===== src/rtl/fft_bfly_scheduler.sv =====
// fft_bfly_scheduler: sequencer for an in-place radix-2 DIT FFT datapath.
// Walks stage s, group g and butterfly k. For each butterfly it reads v then u,
// registers the multiply and the add/sub, then writes u then v back.
//
// Ports:
//   clk_i, rst_ni        clock, asynchronous active-low reset
//   start_i              start a transform (accepted only when idle)
//   stall_i              backpressure, honoured only at butterfly start (READ_V)
//   busy_o, done_o       transform in progress / one-cycle completion pulse
//   stage_o, tw_addr_o   current stage and twiddle ROM index
//   rd_en_o, rd_addr_o   RAM read strobe/address, rd_bank_o = s[0]
//   wr_en_o, wr_addr_o   RAM write strobe/address, wr_bank_o = ~s[0]
//   mul_en_o, addsub_en_o  datapath pipeline strobes
//   result_bank_o        bank holding the final spectrum
module fft_bfly_scheduler #(
    parameter int unsigned FFT_SIZE = 16,
    localparam int unsigned ADDR_W = $clog2(FFT_SIZE)
) (
    input  logic              clk_i,
    input  logic              rst_ni,
    input  logic              start_i,
    input  logic              stall_i,
    output logic              busy_o,
    output logic              done_o,
    output logic [ADDR_W-1:0] stage_o,
    output logic              rd_en_o,
    output logic [ADDR_W-1:0] rd_addr_o,
    output logic              rd_bank_o,
    output logic [ADDR_W-1:0] tw_addr_o,
    output logic              mul_en_o,
    output logic              addsub_en_o,
    output logic              wr_en_o,
    output logic [ADDR_W-1:0] wr_addr_o,
    output logic              wr_bank_o,
    output logic              result_bank_o
);

    localparam logic [2:0] StIdle   = 3'd0;
    localparam logic [2:0] StReadV  = 3'd1;
    localparam logic [2:0] StReadU  = 3'd2;
    localparam logic [2:0] StMul    = 3'd3;
    localparam logic [2:0] StAddSub = 3'd4;
    localparam logic [2:0] StWriteU = 3'd5;
    localparam logic [2:0] StWriteV = 3'd6;
    localparam logic [2:0] StDone   = 3'd7;

    localparam logic [ADDR_W-1:0] HalfSize  = ADDR_W'(FFT_SIZE / 2);
    localparam logic [ADDR_W-1:0] LastStage = ADDR_W'(ADDR_W - 1);
    localparam logic [ADDR_W-1:0] One       = ADDR_W'(1);

    logic [2:0]        state_q, state_d;
    logic [ADDR_W-1:0] s_q, s_d, g_q, g_d, k_q, k_d;
    logic [ADDR_W-1:0] rd_addr_q, rd_addr_d, wr_addr_q, wr_addr_d;

    logic [ADDR_W-1:0] span, u_addr, v_addr, n_groups, tw;
    logic              last_k, last_g, last_s;

    // Index math; all values fit in ADDR_W bits by construction.
    always_comb begin
        span     = One << s_q;
        u_addr   = (g_q << (s_q + One)) + k_q;
        v_addr   = u_addr + span;
        n_groups = HalfSize >> s_q;
        tw       = k_q << (LastStage - s_q);
        last_k   = (k_q == span - One);
        last_g   = (g_q == n_groups - One);
        last_s   = (s_q == LastStage);
    end

    always_comb begin
        state_d     = state_q;
        s_d         = s_q;
        g_d         = g_q;
        k_d         = k_q;
        rd_addr_d   = rd_addr_q;
        wr_addr_d   = wr_addr_q;
        rd_en_o     = 1'b0;
        wr_en_o     = 1'b0;
        mul_en_o    = 1'b0;
        addsub_en_o = 1'b0;
        done_o      = 1'b0;
        case (state_q)
            StIdle: begin
                if (start_i) begin
                    state_d = StReadV;
                    s_d     = '0;
                    g_d     = '0;
                    k_d     = '0;
                end
            end
            StReadV: begin
                if (!stall_i) begin
                    rd_en_o   = 1'b1;
                    rd_addr_d = v_addr;
                    state_d   = StReadU;
                end
            end
            StReadU: begin
                rd_en_o   = 1'b1;
                rd_addr_d = u_addr;
                state_d   = StMul;
            end
            StMul: begin
                mul_en_o = 1'b1;
                state_d  = StAddSub;
            end
            StAddSub: begin
                addsub_en_o = 1'b1;
                state_d     = StWriteU;
            end
            StWriteU: begin
                wr_en_o   = 1'b1;
                wr_addr_d = u_addr;
                state_d   = StWriteV;
            end
            StWriteV: begin
                wr_en_o   = 1'b1;
                wr_addr_d = v_addr;
                if (last_k && last_g && last_s) begin
                    state_d = StDone;
                end else begin
                    state_d = StReadV;
                    if (!last_k) begin
                        k_d = k_q + One;
                    end else begin
                        k_d = '0;
                        if (!last_g) begin
                            g_d = g_q + One;
                        end else begin
                            g_d = '0;
                            s_d = s_q + One;
                        end
                    end
                end
            end
            StDone: begin
                done_o  = 1'b1;
                state_d = StIdle;
                s_d     = '0;
                g_d     = '0;
                k_d     = '0;
            end
            default: state_d = StIdle;
        endcase
    end

    always_ff @(posedge clk_i or negedge rst_ni) begin
        if (!rst_ni) begin
            state_q   <= StIdle;
            s_q       <= '0;
            g_q       <= '0;
            k_q       <= '0;
            rd_addr_q <= '0;
            wr_addr_q <= '0;
        end else begin
            state_q   <= state_d;
            s_q       <= s_d;
            g_q       <= g_d;
            k_q       <= k_d;
            rd_addr_q <= rd_addr_d;
            wr_addr_q <= wr_addr_d;
        end
    end

    // The *_addr_d values equal the held register whenever the strobe is low.
    assign rd_addr_o     = rd_addr_d;
    assign wr_addr_o     = wr_addr_d;
    assign busy_o        = (state_q != StIdle);
    assign stage_o       = s_q;
    assign tw_addr_o     = tw;
    assign rd_bank_o     = s_q[0];
    // Gated so the idle value is 0 rather than ~s[0].
    assign wr_bank_o     = busy_o & ~s_q[0];
    assign result_bank_o = ADDR_W[0];

endmodule


===== config.mk =====
export PLATFORM = ihp-sg13g2
export DESIGN_NAME = fft_bfly_scheduler
export DESIGN_NICKNAME = d
export VERILOG_FILES = /design/src/rtl/fft_bfly_scheduler.sv
export SDC_FILE = /design/constraint.sdc
export NUM_CORES = 1
export LEC_CHECK = 0
export BUFFER_PORTS_ARGS = -buffer_cell sg13g2_buf_2
export CORE_ASPECT_RATIO = 0.6
export CORE_UTILIZATION = 30
export CTS_BUF_LIST = sg13g2_buf_4 sg13g2_buf_8
export DETAILED_ROUTE_END_ITERATION = 12
export SLEW_MARGIN = 30
export SYNTH_ARGS = -nofsm -noshare
export SYNTH_HDL_FRONTEND = slang
export SYNTH_SLANG_ARGS = --single-unit

===== constraint.sdc =====
create_clock -name clk_i -period 2.7 [get_ports clk_i]
set_input_delay 0.27 -clock clk_i [delete_from_list [all_inputs] [get_ports clk_i]]
set_output_delay 0.27 -clock clk_i [all_outputs]
set_load 0.02 [all_outputs]

**After elaboration in Yosys (flattened, before gate mapping)**

Cells that the tools add are included.
Widths: inputs -> output; s select.

- Add/subtract/negate cells: 8
- Reductions and logical operators: 10
- Bitwise logic cells: 2
- Eq/ne operators: 15
- Muxes and demuxes: 25
- Shift operators: 4

Operators by type and width:

| kind | number |
|---|---|
| $mux 4 | 10 |
| $pmux 4 s3 | 3 |
| $pmux 3 s8 | 1 |
| $pmux 4 s2 | 2 |
| $add 4x1->4 const B | 3 |
| $eq 3x3->1 const B | 4 |
| $ne 2x2->1 const B | 5 |
| $mux 3 | 3 |
| $add 4x4->4 | 2 |
| $eq 4x4->1 | 2 |
| $shl 4x4->4 | 2 |
| $sub 4x1->4 const B | 2 |
| $eq 3x2->1 const B | 2 |
| $reduce_bool 3->1 | 2 |
| $mux 1 | 5 |
| $reduce_and 5->1 | 1 |
| $eq 4x2->1 const B | 1 |
| $reduce_and 4->1 | 1 |
| $shl 1x4->4 const A | 1 |
| $shr 4x4->4 const A | 1 |
| $sub 2x4->4 const A | 1 |
| $eq 3x1->1 const B | 1 |
| $logic_not 3->1 | 1 |
| $reduce_and 3->1 | 1 |
| other kinds (6) | 7 |

- Word-level logic and storage cells: 70
- Output and inout bits: 25
- Register bits after elaboration: 23

**Logic depth before layout (Yosys ltp)**

Gate-level depths: netlist of the first run.

- Depth after elaboration: 7
- Depth in mapped cells: 9
- Gate-level depth less buffers: 7

**Worst setup path before layout of the first run**

OpenSTA, ideal clock, no wires.

- Path kind: register to output
- From: register s_q[3] (netlist: stage_o[3])
- To: output port wr_addr_o[3]
- Buffers on the path: 1
- Data arrival time: 1466 ps
- Slack: 964 ps
- Cell stages (with the launch flop): 9
- Cell sequence: dfrbpq_1 buf_16 and4_2 nand3_1 xor2_1 mux2_1 a22oi_1 o21ai_1 nand3b_1

- Cells in the longest elaborated chain, start to end: 5
- Elaborated cells on any way between the ends: 6

Ends and longest elaborated chain:

| element | line | RTL |
|---|---|---|
| from (decl) | 52 | `logic [ADDR_W-1:0] s_q, s_d, g_q, g_d, k_q, k_d;` |
| from (signal assigned) | 150 | `s_q <= '0;` |
| from (signal assigned) | 157 | `s_q <= s_d;` |
| $add 4x1->4 | 61 | `u_addr = (g_q << (s_q + One)) + k_q;` |
| $shl 4x4->4 | 61 |  |
| $add 4x4->4 | 61 |  |
| $add 4x4->4 | 62 | `v_addr = u_addr + span;` |
| $pmux 4 s2 (*) | 82 | `case (state_q)` |
| to (decl) | 33 | `output logic [ADDR_W-1:0] wr_addr_o,` |

Mark *: on every way between the ends. The rest lies on a longest branch, timed or not.

**Worst setup path after layout of the first run**

- From: register s_q[1] (netlist: stage_o[1])
- To: output port rd_addr_o[3]

- Cells in the longest elaborated chain, start to end: 6
- Elaborated cells on any way between the ends: 7

Ends and longest elaborated chain:

| element | line | RTL |
|---|---|---|
| $add 4x1->4 | 61 |  |
| $shl 4x4->4 | 61 |  |
| $add 4x4->4 | 61 |  |
| $add 4x4->4 | 62 |  |
| $mux 4 | 92 | `if (!stall_i) begin` |
| $pmux 4 s2 (*) | 82 |  |
| to (decl) | 27 | `output logic [ADDR_W-1:0] rd_addr_o,` |

Marked as above.

==> key figures, run 1 <==
Critical path
  • Worst r2r src: state_q[1]
  • Worst reg2reg setup slack: 880 ps
  • Most used cell, CP: nand4_1
  • Worst-path cell chain: buf_1, inv_1, nand4_1, and2_1, a221oi_1, nand4_1, o21ai_1, or3_1, buf_2
  • Startpoint Class: flop
  • CP arrival: approximately 1900 ps
  • Worst reg2reg endpoint: k_q[3]
  • Reg2reg path depth: 9
  • Worst endpoint required time: 2430 ps
  • Slowest-stage cell, CP: nand4_1
  • CP endpoint kind: output pin
  • Kind of critical path: reg2out
  • Crit Path Max Fanout: 7
  • CP peak stage delay: around 340 ps

Global routing
  • Vias in the first global route: 2048
  • Gr usage total: around 5.1%
  • GRT overflow: 0
  • Pin count of the biggest net entering global routing: 9
  • First-pass GRT wire length: between 10 and 15 mm
  • Antenna violations before repair: 0

CTS
  • Clock root cell: buf_8
  • H-tree levels: 2
  • Bufs on Longest Clock Path: 2
  • Number of gates resized after CTS: 0
  • Total CTS buffers: 5
  • Setup bufs post-CTS: 0
  • CTS tree: built
  • Num Clock Sinks: 23
  • Clock Pin Slew Worst Setup and Hold Paths: 30 ps
  • Cts hold-fix bufs: 0
  • Clock network latency to the later pin of the worst-skew pair: ~140 ps

Cells and area
  • # diodes: 0
  • Layout Nets: just over 300
  • Area growth syn-to-layout: 6.66%
  • Final Cell Area: a little under 4000 um^2
  • Most common cell after layout, fill and taps aside: o21ai_1
  • Share of cells above drive strength 1: between 10% and 20%
  • Commonest non-fill, non-tap cells in the layout: o21ai_1 (32), nor2_1 (29), buf_2 (27)

Floorplan
  • Tapcells: 0
  • Die area: 21400 um^2
  • DIE HEIGHT: about 120 um
  • Width of the chip: 177 um
  • Rows: 22
  • Core area: about 12000 um^2
  • Initial Util: a little under a third
  • Top Ports: 29

Timing
  • Max Slew Vio Count: 0
  • Setup violations, final: 0
  • Tcrit/Tclk final: 80.0%
  • Worst slew pin tran: roughly 470 ps
  • Hold Fails Final Rpt: 0
  • Rel. slew slack: between 80% and 90%
  • Minimum clock period after layout: 2160 ps
  • Setup TNS: 0 ps
  • Fin Clk Skew: 1.57 ps
  • FMAX: between 400 and 500 MHz
  • RSZ-0062 raised after global routing: false
  • Max-fanout violation count: 0

Yosys
  • FF+latch count, synth: 23
  • Yosys top cell area share: a little under a third
  • Register area share after synthesis: between 30 and 40%
  • Synth cell types: 37
  • Top cells by area, synth: dfrbpq_1 (31%), o21ai_1 (8.0%), nor2_1 (5.8%)
  • Dominant synthesized flop cell: dfrbpq_1
  • Post-synthesis cell count: between 200 and 300
  • Net count after synthesis: 273
  • Post-Syn Area: around 3600 um^2
  • Area leader, netlist: dfrbpq_1
  • Synth warn: 1
  • Avg Cell Area, Syn: approximately 14 um^2

Routing
  • Post-Route WL: 7.84 mm
  • Antenna viol nets, final: 0
  • Routed len/inst: 25.7 um
  • Remaining DRCs: 0
  • Vias: roughly 2000
  • DRT Pass-1 Iters: 4
  • DR iter-0 viols: about 160
  • Via density: around 6.5

Place
  • Port bufs: 27
  • GP Congestion: ~0.46
  • Final HPWL DP: 6.38 mm
  • Placed inst area: about 3800 um^2

Worst hold path
  • Min-Delay Path Class: in2async

Run
  • Maxcap violations: 0

Power
  • P per Cell Area: about 410 nW/um^2
  • Static Leak: 511 nW
  • Maximum vdd drop: roughly 5.4 mV

Run status
  • Status: complete, no violations
## registers in the layout, summed over array words and instances (netlist names)
register,flops
g_q,4
k_q,4
rd_addr_q,4
stage_o,4
wr_addr_q,4
state_q,3
## Yosys cell counts (7+ instances only)
cell type  count
a21o_1        10
a21oi_1       16
a22oi_1       11
and2_1        12
buf_1          8
dfrbpq_1      23
inv_1         10
nand2_1       22
nand3_1        9
nand4_1       10
nor2_1        29
nor3_1         7
o21ai_1       32
xnor2_1       10
## cell families after synthesis
logic type / synth area share (%)
AOI/OAI and AO/OA: 20.7
DFF: 30.9
other: 0.199
and+or+nand+nor: 31.3
xor gates and xnor gates: 5.97
buffers and inverters: 9.50
muxes: 1.49
## power breakdown
part | internal [mW] | switching [mW]
Combinational | 0.266 | 0.462
Clock | 0.138 | 0.0868
Sequential | 0.594 | 0.0419
## routing by layer
metal / vias to the layer above / wire length (um) / track usage [%]
Metal5: - / 0 / 0
Metal4: 0 / 225 / 0
Metal3: 39 / 3960 / 9.24
Metal2: 918 / 3660 / 11.2
Metal1: 1035 / - / -
## layout make-up
cell class	instances	area (um^2)
inverter	11	61.7
clock buffer	5	118
multi-input combinational	215	2170
fill	790	7920
tie	1	7.26
clock inverter	1	5.44
sequential	23	1130
timing repair buffer	49	405
## through the flow
stage / std cells / total power [mW] / setup WS (ps) / utilization [%] / hold WS, ps
floorplan: 269 / 1.17 / 964 / - / 320
global placement: 299 / 1.36 / 735 / 31.9 / 324
detailed placement: 299 / 1.37 / 725 / 31.9 / 331
CTS: 305 / 1.59 / 557 / 32.9 / 328
global route: 305 / 1.69 / 396 / 32.9 / 330
finish: 305 / 1.59 / 541 / 32.9 / 330
## how the worst max path moves through the flow
stage	depth (start not counted)	end	slack (ps)	start
3_5_place_dp	9	rd_addr_o[3]	730	stage_o[1]
2_1_floorplan	8	wr_addr_o[3]	960	stage_o[3]
4_1_cts	9	rd_addr_o[3]	560	stage_o[1]
5_1_grt	9	rd_addr_o[3]	400	stage_o[1]
3_3_place_gp	9	rd_addr_o[3]	740	stage_o[1]
6_report	9	rd_addr_o[3]	540	stage_o[1]
## critical path: cells and delay by family (launching register included)
kind | cells | cell delay, ps
buf+inv | 3 | 380
simple gates | 4 | 820
flops | 1 | 240
compound gates | 2 | 310
(Power assumes the default switching activity.)
==> run 2, diff against run 1 <==
Clock period 2.7 ns to 2 ns, I/O delays scaled along.
==> run 2 against run 1 <==
  * Global-route usage decreased by 0.080 points
  * Critical path type unchanged
  * Cell count increased by 4.9%
  * Largest cell class unchanged
  * Wire length decreased by 0.64%
  * Non-clock buffer count increased by 15
  * Critical path depth increased by 1
  * Die area unchanged
  * Clock skew increased by 2.3 ps
  * Combinational power increased by 37%
  * Final area increased by 3.8%
  * Register-to-register slack got worse by 610 ps
  * Sequential cell count unchanged
==> key figures, run 2 (synthesized netlist as in run 1, its figures left out) <==
Run status
  • Status: complete, no violations

Floorplan
  • DIE HEIGHT: 120 um
  • Core area: around 12000 um^2
  • Width of the chip: ~180 um
  • Die area: approximately 21000 um^2
  • Tapcells: 0
  • Initial Util: 30.9%
  • Top Ports: 29
  • Rows: 22

Cells and area
  • Commonest non-fill, non-tap cells in the layout: o21ai_1 (32), buf_2 (32), buf_1 (30)
  • Layout Nets: around 330
  • Share of cells above drive strength 1: ~17%
  • Fillers: just under 800
  • Area growth syn-to-layout: 10.7%
  • Final core occ: 34.2%
  • # diodes: 0
  • Area occupied by multi-input gates: about 2200 um^2
  • Sequential cell area: 1130 um^2

Power
  • P per Cell Area: around 540 nW/um^2
  • Maximum vdd drop: about 13 mV
  • Static Leak: roughly 500 nW
  • Total power: between 2 and 2.5 mW

Routing
  • Routed len/inst: roughly 24 um
  • DRT Pass-1 Iters: 4
  • DR iter-0 viols: about 140
  • Remaining DRCs: 0
  • Metal3 routed WL: 3.92 mm
  • Post-Route WL: 7.79 mm
  • Wl on Metal2: around 3.7 mm
  • Antenna viol nets, final: 0
  • Via density: around 6.4
  • Vias: ~2000
  • Metal4 wire len: roughly 120 um

CTS
  • Clock root cell: buf_8
  • Clock Pin Slew Worst Setup and Hold Paths: roughly 30 ps
  • Clock network latency to the later pin of the worst-skew pair: approximately 150 ps
  • Bufs on Longest Clock Path: 2
  • H-tree levels: 2
  • Num Clock Sinks: 23
  • CTS tree: built
  • Total CTS buffers: 5
  • Cts hold-fix bufs: 0

Global routing
  • GRT overflow: 0
  • Gr usage total: 4.99%
  • Antenna violations before repair: 0
  • First-pass GRT wire length: 12.3 mm
  • Vias in the first global route: 2019
  • Pin count of the biggest net entering global routing: 9

Timing
  • Hold Fails Final Rpt: 0
  • Setup violations, final: 0
  • Max-fanout violation count: 0
  • Rel. slew slack: between 80% and 90%
  • Max Slew Vio Count: 0
  • FMAX: around 530 MHz
  • Minimum clock period after layout: between 1500 and 2000 ps
  • Fin Clk Skew: 3.86 ps
  • Tcrit/Tclk final: between 90% and 100%
  • Worst slew pin tran: approximately 470 ps
  • Final Worst Setup Slack: around 110 ps
  • Final hold slack: 244 ps

Critical path
  • Worst reg2reg setup slack: around 270 ps
  • Worst r2r src: stage_o[0]
  • Kind of critical path: reg2out
  • Crit Path Max Fanout: 8
  • Startpoint Class: flop
  • CP endpoint kind: output pin
  • Worst endpoint required time: between 1500 and 2000 ps
  • Reg2reg path depth: 9
  • CP arrival: ~1700 ps
  • Worst reg2reg endpoint: stage_o[3]

Place
  • DP Worst Slack: 159 ps
  • GP Congestion: 0.454
  • Port bufs: 27
  • Final HPWL DP: about 6 mm

Run
  • Maxcap violations: 0

Worst hold path
  • Min-Delay Path Class: in2async
[run 2: changes by cell type in the layout (fill, tap and decap cells not counted), moves of 2 or more]
| cell | change |
|---|---|
| buf_1 | +8 |
| buf_2 | +5 |
| dfrbpq_1 | -3 |
| dfrbpq_2 | +3 |
| buf_4 | +2 |
[run 2: timing repair]
action / in CTS / in global routing
gates resized for setup: 0 / 9
gates cloned: 0 / 0
setup buffers: 3 / 6
pin swaps: 1 / 10
setup endpoints to repair: 2 / 6
[run 2: power by group]
| group | internal [mW] | switching (mW) |
|---|---|---|
| sequential | 0.802 | 0.0749 |
| clock | 0.186 | 0.122 |
| combinational | 0.380 | 0.617 |
| total | 1.37 | 0.814 |
[run 2: layer usage]
layer / share of wire, % / track usage, % / vias to the layer above
Metal1: - / - / 1064
Metal2: 48 / 11.1 / 963
Metal3: 50 / 9.04 / 34
Metal4: 1.6 / 0 / 0
Metal5: 0 / 0 / -
[run 2: area by class of cell]
class	instances	area share (%)
clock inverter	1	0.135
multi-input combinational	215	53.9
inverter	11	1.53
tie	1	0.180
sequential	23	28.0
timing repair buffer	64	13.3
clock buffer	5	2.92
[run 2: metrics by stage]
step / setup TNS, ps / std cells / instance area [um^2]
detailed placement: 0 / 305 / 3810
floorplan: 0 / 269 / 3650
global route: -13.7 / 320 / 4040
finish: 0 / 320 / 4040
CTS: 0 / 314 / 3960
global placement: 0 / 305 / 3810
[run 2: how the worst max path moves through the flow]
stage | slack, ps | to | start
finish | 110 | rd_addr_o[3] | stage_o[2]
global route | -10 | rd_addr_o[3] | stage_o[0]
CTS | 1 | rd_addr_o[3] | stage_o[3]
detailed placement | 160 | wr_addr_o[3] | stage_o[2]
global placement | 200 | rd_addr_o[3] | stage_o[1]
floorplan | 330 | wr_addr_o[3] | stage_o[3]
[run 2: worst max-delay path, cell delays in order (launching register included)]
cell and delay [ps]:
dfrbpq_2 200, buf_4 100, nor2_1 140, a22oi_1 100, a221oi_1 240, xnor2_1 150
buf_2 120, nand4_1 140, nor3_1 130, or3_1 110, buf_2 100
==> run 3, diff against run 2 <==
Settings changed: ABC_AREA set to 1, CORE_ASPECT_RATIO 0.6 to not set, CORE_UTILIZATION 30 to 55, GPL_TIMING_DRIVEN set to 0, PLACE_DENSITY set to 0.78.
==> run 3 against run 2 <==
  * The run now ends with negative setup slack unresolved
  * Highest routed layer is now Metal5
  * Sequential power grew 3.6%
  * Final area down 3.5%
  * Maximum frequency down 7.8%
  * Total power increased by 13%
  * Sequential cell count stayed put
  * Combinational power increased by 35%
  * First-iteration DRC count increased by 7.6%
  * Via count shrank 6.3%
  * Cell count is 3.8% higher
  * Die area shrank 42%
  * Clock skew grew 3.7 ps
  * Register-to-register slack got worse by 110 ps
==> key figures, run 3 <==
Run status
  • Status: finished, violations left
  • Failing checks: negative setup slack

Critical path
  • Crit Path Max Fanout: 8
  • Worst r2r src: stage_o[0]
  • Reg2reg path depth: 13
  • Worst reg2reg endpoint: g_q[0]
  • Worst reg2reg setup slack: approximately 160 ps
  • Worst endpoint required time: 1800 ps
  • Startpoint Class: flop
  • Kind of critical path: reg2out
  • CP endpoint kind: output pin
  • CP arrival: approximately 1800 ps

CTS
  • H-tree levels: 2
  • Cts hold-fix bufs: 0
  • Clock Pin Slew Worst Setup and Hold Paths: roughly 50 ps
  • Total CTS buffers: 5
  • CTS tree: built
  • Clock network latency to the later pin of the worst-skew pair: around 200 ps
  • Num Clock Sinks: 23
  • Bufs on Longest Clock Path: 2
  • Clock root cell: buf_4

Timing
  • RSZ-0062 raised after global routing: true
  • Rel. slew slack: 82.6%
  • FMAX: about 490 MHz
  • Minimum clock period after layout: slightly above 2000 ps
  • Max Slew Vio Count: 0
  • Fin Clk Skew: 7.55 ps
  • Max-fanout violation count: 0
  • Tcrit/Tclk final: 102%
  • Final Worst Setup Slack: -44.9 ps
  • Worst slew pin tran: between 400 and 500 ps
  • Hold Fails Final Rpt: 0
  • Setup violations, final: 5

Yosys
  • Net count after synthesis: 273
  • Synth warn: 1
  • Area leader, netlist: dfrbpq_1
  • Dominant synthesized flop cell: dfrbpq_1
  • Synth cell types: 27
  • Register area share after synthesis: 34.8%
  • Avg Cell Area, Syn: ~12 um^2
  • Post-Syn Area: ~3200 um^2
  • FF+latch count, synth: 23
  • Synth cell count leaders: nand2_1 (50), nor2_1 (32), inv_1 (31)
  • Post-synthesis cell count: between 200 and 300
  • Top cells by area, synth: dfrbpq_1 (35%), nand2_1 (11%), nand3_1 (8.1%)
  • Cell with the most instances after synthesis: nand2_1
  • Yosys top cell area share: a little over a third

Global routing
  • Pin count of the biggest net entering global routing: 9
  • Gr usage total: roughly 7.7%
  • Vias in the first global route: 1838
  • GRT overflow: 0
  • First-pass GRT wire length: between 10 and 15 mm
  • Antenna violations before repair: 0

Place
  • Final HPWL DP: just over 5 mm
  • GP Congestion: roughly 0.47
  • Placed inst area: between 3000 and 4000 um^2
  • Dpl cells: between 300 and 400
  • Port bufs: 27

Floorplan
  • DIE HEIGHT: between 100 and 150 um
  • Die area: around 12000 um^2
  • Rows: 19
  • Tapcells: 0
  • Initial Util: roughly three fifths
  • Core area: 5480 um^2
  • Top Ports: 29
  • Width of the chip: roughly 110 um

Cells and area
  • Share of cells above drive strength 1: between 20% and 30%
  • Most common cell after layout, fill and taps aside: nand2_1
  • Layout Nets: ~340
  • Non-filler instance count after layout: ~330
  • Commonest non-fill, non-tap cells in the layout: nand2_1 (41), inv_1 (31), nor2_1 (30)
  • Final Cell Area: slightly below 4000 um^2
  • Area growth syn-to-layout: 20.3%
  • Fillers: 288
  • # diodes: 0

Routing
  • Via density: 5.82
  • Antenna viol nets, final: 0
  • Vias: ~1900
  • DR iter-0 viols: 155
  • DRT Pass-1 Iters: 4
  • Remaining DRCs: 0
  • Post-Route WL: between 6 and 7 mm
  • Routed len/inst: 20.4 um

Power
  • Static Leak: between 100 and 150 nW
  • Clk pwr share: between 7 and 8%
  • Maximum vdd drop: 8.97 mV
  • P per Cell Area: 630 nW/um^2
  • Sw frac: between 40% and 50%
  • Switching pwr: 0.992 mW
  • Reg power frac: 37.0%
  • Comb power frac: 55.1%
  • Internal power: 1.46 mW

Worst hold path
  • Hold Crit Start: start_i
  • Hold EP: state_q[0]
  • Min-Delay Path Class: in2reg
  • Hold Path Depth: 4

Run
  • Maxcap violations: 0
## run 3: changes by cell type in the layout (fill, tap and decap cells not counted), moves of 11 or more
cell,delta
inv_1,+20
nand2_2,+26
o21ai_1,-18
nand2_1,+19
nor3_1,+11
and2_1,-11
nand3_1,+20
## run 3: cells by family after synthesis
| group | synth area share (%) |
|---|---|
| XOR/XNOR | 4.93 |
| flip-flops | 34.8 |
| buffers and inverters | 7.95 |
| AND/OR/NAND/NOR | 43.7 |
| other | 0.224 |
| AO/OA/AOI/OAI | 8.40 |
## run 3: stage by stage
step           util, %  setup TNS [ps]  total power [mW]  setup WS (ps)  hold WS (ps)
6_report          71.1            -123              2.46          -44.9           278
5_1_grt           71.1           -1050              2.64           -201           294
4_1_cts           67.8           -12.6              2.37          -7.45           275
3_5_place_dp      64.5               0              2.14           53.1           323
3_3_place_gp      63.6               0              2.11            141           323
2_1_floorplan        -               0              1.80            311           297
## run 3: worst max-delay path by stage
| stage | startpoint | to | slack [ps] | cells after the start |
|---|---|---|---|---|
| 5_1_grt | stage_o[0] | rd_addr_o[3] | -200 | 18 |
| 3_5_place_dp | stage_o[0] | rd_addr_o[3] | 50 | 17 |
| 4_1_cts | stage_o[0] | rd_addr_o[3] | -7 | 17 |
| 2_1_floorplan | stage_o[1] | rd_addr_o[2] | 310 | 13 |
| 3_3_place_gp | stage_o[1] | rd_addr_o[3] | 140 | 13 |
| 6_report | stage_o[0] | wr_addr_o[3] | -40 | 14 |
## run 3: final cells by class
type | count | area [um^2] | area share [%]
plain buffers | 6 | 59.9 | 1.54
clock buffers | 5 | 72.6 | 1.86
clock inverters | 1 | 5.44 | 0.140
inverters | 35 | 200 | 5.12
multi-input cells | 204 | 1900 | 48.8
flip-flops and latches | 23 | 1130 | 29.0
tie cells | 1 | 7.26 | 0.186
repair buffers | 57 | 519 | 13.3
## run 3: metal layers
layer	GRT usage, %	wire length [um]
Metal5	0	20
Metal3	12.4	2940
Metal2	18.7	3440
Metal4	0.539	373
## run 3: timing repair
item,in CTS,in global routing
gates resized for setup,10,14
pin swaps,13,14
setup endpoints to repair,6,13
endpoints found under the hold margin,0,0
setup buffers,8,15
## run 3: power groups by stage
stage	registers (mW)	clock network [mW]	logic [mW]
finish	0.909	0.194	1.35
detailed placement	0.919	0	1.22
global placement	0.917	0	1.19
global route	0.921	0.218	1.50
CTS	0.908	0.198	1.27
floorplan	0.901	0	0.900
## run 3: critical path, stage by stage, from the launching register on
cell and delay (ps):
dfrbpq_2 200, buf_4 90, buf_8 80, o21ai_1 140
nand3_1 150, nor2_2 110, nor2b_1 60, o21ai_1 160
nand2_2 100, nand3_1 110, nand2_2 80, buf_1 80
a22oi_1 100, nand2_2 90, buf_8 90
